<file path="src/rtl/traffic_signal_controller.sv">
// traffic_signal_controller
// Five-state Moore controller for a highway / country-road intersection.
// The highway holds green until the country-road sensor x requests service;
// the lights then step through yellow, all-red and country green, and come
// back through country yellow once x clears.
// Optional feature macro: TSC_MIN_GREEN_EN enforces a minimum highway-green
// time of MIN_GREEN cycles before a country request is honoured.

module traffic_signal_controller #(
    parameter int Y2R_DELAY = 3,
    parameter int R2G_DELAY = 2,
    parameter int MIN_GREEN = 4
) (
    input  logic       clk,
    input  logic       reset,
    input  logic       x,
    output logic [1:0] hwy,
    output logic [1:0] cntry
);

    localparam logic [1:0] LIGHT_RED    = 2'd0;
    localparam logic [1:0] LIGHT_YELLOW = 2'd1;
    localparam logic [1:0] LIGHT_GREEN  = 2'd2;

    // Counter preload values: the timed state exits on the edge where the
    // counter reads zero, so loading DELAY-1 yields exactly DELAY cycles.
    localparam logic [7:0] Y2R_LOAD = 8'(Y2R_DELAY - 1);
    localparam logic [7:0] R2G_LOAD = 8'(R2G_DELAY - 1);

    // Elaboration-time guard on the legal parameter ranges.
    if (Y2R_DELAY < 1 || Y2R_DELAY > 255 || R2G_DELAY < 1 || R2G_DELAY > 255 ||
        MIN_GREEN < 1 || MIN_GREEN > 255) begin : g_bad_params
        $error("traffic_signal_controller: delay parameter out of range 1..255");
    end

    typedef enum logic [2:0] {
        S0 = 3'd0,   // highway green, country red
        S1 = 3'd1,   // highway yellow
        S2 = 3'd2,   // all red
        S3 = 3'd3,   // country green
        S4 = 3'd4    // country yellow
    } state_t;

    state_t     r_state;
    state_t     w_next_state;
    logic [7:0] r_cnt;
    logic [7:0] w_next_cnt;
    logic       w_green_ok;

`ifdef TSC_MIN_GREEN_EN
    localparam logic [7:0] MG_THR = 8'(MIN_GREEN - 1);

    logic [7:0] r_green_cnt;

    // Saturating count of cycles spent in S0; cleared whenever S0 is (re)entered.
    always_ff @(posedge clk or negedge reset) begin
        if (!reset) begin
            r_green_cnt <= '0;
        end else if (r_state == S0 && w_next_state == S0) begin
            if (r_green_cnt != 8'hFF) begin
                r_green_cnt <= r_green_cnt + 8'd1;
            end
        end else begin
            r_green_cnt <= '0;
        end
    end

    assign w_green_ok = (r_green_cnt >= MG_THR);
`else
    assign w_green_ok = 1'b1;
`endif

    // State and delay-counter registers.
    always_ff @(posedge clk or negedge reset) begin
        if (!reset) begin
            r_state <= S0;
            r_cnt   <= '0;
        end else begin
            // NOTE: sequential state uses non-blocking (<=) so every register
            // samples the pre-edge values, independent of statement order.
            r_state <= w_next_state;
            r_cnt   <= w_next_cnt;
        end
    end

    // Next-state and counter logic.
    always_comb begin
        // NOTE: defaults first so every path assigns every output and no latch
        // is inferred; unused encodings fall through to S0 with a cleared counter.
        w_next_state = S0;
        w_next_cnt   = '0;
        case (r_state)
            S0: begin
                if (x && w_green_ok) begin
                    w_next_state = S1;
                    w_next_cnt   = Y2R_LOAD;
                end else begin
                    w_next_state = S0;
                end
            end
            S1: begin
                if (r_cnt == 8'd0) begin
                    w_next_state = S2;
                    w_next_cnt   = R2G_LOAD;
                end else begin
                    w_next_state = S1;
                    w_next_cnt   = r_cnt - 8'd1;
                end
            end
            S2: begin
                if (r_cnt == 8'd0) begin
                    w_next_state = S3;
                end else begin
                    w_next_state = S2;
                    w_next_cnt   = r_cnt - 8'd1;
                end
            end
            S3: begin
                if (!x) begin
                    w_next_state = S4;
                    w_next_cnt   = Y2R_LOAD;
                end else begin
                    w_next_state = S3;
                end
            end
            S4: begin
                if (r_cnt == 8'd0) begin
                    w_next_state = S0;
                end else begin
                    w_next_state = S4;
                    w_next_cnt   = r_cnt - 8'd1;
                end
            end
            default: begin
                w_next_state = S0;
            end
        endcase
    end

    // Moore output decode from the state register only.
    always_comb begin
        hwy   = LIGHT_GREEN;
        cntry = LIGHT_RED;
        case (r_state)
            S0: begin
                hwy   = LIGHT_GREEN;
                cntry = LIGHT_RED;
            end
            S1: begin
                hwy   = LIGHT_YELLOW;
                cntry = LIGHT_RED;
            end
            S2: begin
                hwy   = LIGHT_RED;
                cntry = LIGHT_RED;
            end
            S3: begin
                hwy   = LIGHT_RED;
                cntry = LIGHT_GREEN;
            end
            S4: begin
                hwy   = LIGHT_RED;
                cntry = LIGHT_YELLOW;
            end
            default: begin
                hwy   = LIGHT_GREEN;
                cntry = LIGHT_RED;
            end
        endcase
    end

endmodule

</file>
<file path="config.mk">
export PLATFORM = ihp-sg13g2
export DESIGN_NAME = traffic_signal_controller
export DESIGN_NICKNAME = d
export VERILOG_FILES = /design/src/rtl/traffic_signal_controller.sv
export SDC_FILE = /design/constraint.sdc
export NUM_CORES = 1
export LEC_CHECK = 0
export BUFFER_PORTS_ARGS = -buffer_cell sg13g2_buf_2
export CAP_MARGIN = 20
export CORE_AREA = 30 30 93 96
export CTS_BUF_LIST = sg13g2_buf_8
export CTS_CLUSTER_SIZE = 5
export DETAILED_ROUTE_END_ITERATION = 10
export DIE_AREA = 0 0 123 126
export GPL_TIMING_DRIVEN = 1
export PLACE_DENSITY = 0.45
export SYNTH_ARGS = -nofsm -noshare
export SYNTH_HDL_FRONTEND = slang
export SYNTH_SLANG_ARGS = --single-unit
</file>
<file path="constraint.sdc">
create_clock -name clk -period 2.65 [get_ports clk]
set_clock_uncertainty 0.1 [all_clocks]
set_input_delay 0.3975 -clock clk [delete_from_list [all_inputs] [get_ports clk]]
set_output_delay 0.3975 -clock clk [all_outputs]
set_load 0.05 [all_outputs]
</file>
==> impl_metrics.yaml <==
grt:
  grt_pass1_vias: 473
  grt_overflow: 0
  antenna_found_initial: 0
  grt_first_pass_wirelength_um: 2880
  grt_max_degree: 9
  grt.total_usage_pct: 1.68
finish:
  final_nets: 78
  antenna_cells: 0
  seq_area_um2: 539
  area_growth_pct: 10.1
  final_cell_mix: "dfrbpq_1 (11), o21ai_1 (8), buf_2 (6)"
  final_common_cell: "dfrbpq_1"
  final_cells: 74
  drive_above_1_share_pct: 12.2
  fillers: 266
  multi_input_area_um2: 481
critical_path:
  start_kind: "flip-flop"
  reg2reg_depth: 5
  worst_ep_required_time_ps: 2150
  crit_type: "reg -> out"
  arrival_ps: 830
  crit_fanout: 8
  end_kind: "output pin"
synth:
  synth_area_mm2: 0.00108
  synth-seq-cells: 11
  synth.mux.area_fraction_pct: 3.36
  synth_comb_area_leader: "simple AND/OR/NAND/NOR gates"
  synth-compound-area-share_pct: 13.4
  synth_top_cell_by_area: "dfrbpq_1"
  syn_nets: 67
  yosysTopAreaCellShare_pct: 49.9
  post_synth_xor_area_fraction_pct: 5.38
  ys_warn_count: 1
  synth_seq_area_share_pct: 49.9
  syn_inst: 64
  yosys-top-cells-area: "dfrbpq_1 (50%), o21ai_1 (6.7%), xor2_1 (5.4%), a21oi_1 (4.2%), buf_4 (4.0%)"
  synth-simple-area-share_pct: 22.4
  syn_area_per_cell_um2: 16.9
  ys_types: 20
floorplanning:
  initial_core_util_pct: 26.9
  die_w_um: 123
  well_tap_count: 0
  die_h_um: 126
  core_mm2: 0.00401
  ios: 7
  dieArea_mm2: 0.0155
  row_count: 17
job:
  maxCapViolations: 0
sta:
  finalHoldWorstSlack_ps: 202
  hold_viol_final: 0
  worst_slack_ps: 1320
  fanout_violations: 0
  slew_headroom_pct: 91.7
  tns_ps: 0
  period_share_pct: 50.2
  fin_crit_ps: 1330
  tightest_slew_ps: 209
  setup-violations-final: 0
  rsz0062_at_grt: "no"
  slew_viol_final: 0
  fmax_mhz: 751
pwr:
  leakagePower_nw: 182
  pwr-share-seq_pct: 46.3
  p_sw_w: 0.000224
  peakVddDrop_v: 0.00328
  combPwrFrac_pct: 35.7
  switching_share_pct: 32.0
  p_clk_share_pct: 18.0
  internal-power_w: 0.000475
  p_per_area_mw_per_mm2: 589
place:
  dp_hpwl_um: 1280
  placedCellCount: 70
  place_congestion: 0.469
  dp_slack_ps: 1450
  port_buffers: 6
clocking:
  cts_resized: 0
  clock_latency_ps: 120
  postCtsSetupBuffers: 0
  cts_buffers: 3
  cts_root_buf: "buf_8"
  clk_pin_slew_ps: 30
  cts_hold_buffers: 0
  cts.sinks: 11
  h-tree-depth: 1
  cts_tree: "built"
  clockBufferDepth: 2
route:
  wl_per_cell_um: 22.2
  wl_um: 1640
  drtAntennaViolNets: 0
  num_vias: 431
  drt_iter0_markers: 15
  firstDrtPassIters: 2
  avgViaCountPerCell: 5.82
  drc: 0
outcome:
  status: "finished, final reports clean"
min_path:
  min_path_cells: 2
  hold_path_class: "reg -> reg"
layout make-up:
cell class / count / share of cell area (%)
clock buffers: 3 / 5.95
clock inverters: 1 / 0.458
inverters: 3 / 1.37
multi-input cells: 47 / 40.5
flip-flops and latches: 11 / 45.3
repair buffers: 9 / 6.41
worst max-delay path, cell delays in order, from the launching register on:
cell and delay [ps]:
dfrbpq_1 180, buf_1 140, nor2_1 110, xor2_1 120
buf_2 160
synthesized netlist by cell type:
| cell type | number |
|---|---|
| nand2_1 | 3 |
| or3_1 | 2 |
| or4_1 | 2 |
| dfrbpq_1 | 11 |
| buf_4 | 3 |
| nand3_1 | 1 |
| a21oi_1 | 5 |
| a21o_1 | 1 |
| or2_1 | 1 |
| nor3_1 | 2 |
| nand2b_1 | 4 |
| nor2_1 | 5 |
| inv_1 | 3 |
| a221oi_1 | 1 |
| mux2_1 | 2 |
| nor2b_1 | 3 |
| xor2_1 | 4 |
| and2_1 | 2 |
| o21ai_1 | 8 |
| nor4_1 | 1 |
final timing paths:
kind	start	to	slack, ps
max	r_state[1]	hwy[1]	1320
max in group asynchronous	reset	r_cnt[4]	1810
min reg2reg	r_cnt[3]	r_cnt[3]	200
min in group asynchronous	reset	r_cnt[1]	400
min	r_cnt[3]	r_cnt[3]	200
max reg2reg	r_state[2]	r_cnt[1]	1470
metal layers:
layer   global-route usage (%)  share of wire [%]  wire, um  vias up
Metal1                       -                  -         -      247
Metal2                    4.24                 54       892      182
Metal3                    2.68                 45       742        2
Metal4                       0               0.43         7        0
Metal5                       0                  0         0        -
per-stage QoR:
step | power, W | area [um2] | utilization (%)
after floorplan | 0.000532 | 1080 | -
after global placement | 0.000582 | 1110 | 27.7
after detailed placement | 0.000581 | 1110 | 27.7
after CTS | 0.000709 | 1190 | 29.6
after global routing | 0.000749 | 1190 | 29.6
final | 0.000699 | 1190 | 29.6
logic make-up (layout without fill, tap and decap cells):
| group | Yosys count | after routing |
|---|---|---|
| buffers and inverters | 6 | 16 |
| flip-flops | 11 | 11 |
| multiplexers | 2 | 2 |
| XOR/XNOR | 4 | 4 |
| AO/OA/AOI/OAI | 15 | 15 |
| AND/OR/NAND/NOR | 26 | 26 |
power by group through the flow:
stage / Combinational [W] / Clock (W) / Sequential [W]
after floorplan: 0.000217 / 0 / 0.000315
final: 0.000250 / 0.000126 / 0.000324
after global placement: 0.000256 / 0 / 0.000326
after detailed placement: 0.000255 / 0 / 0.000326
after CTS: 0.000256 / 0.000130 / 0.000324
after global routing: 0.000283 / 0.000137 / 0.000330
registers in the layout, summed over array words and instances, names as in the netlist:
register	flops
r_cnt	8
r_state	3
Note: power is estimated with default switching activity, not from simulation.
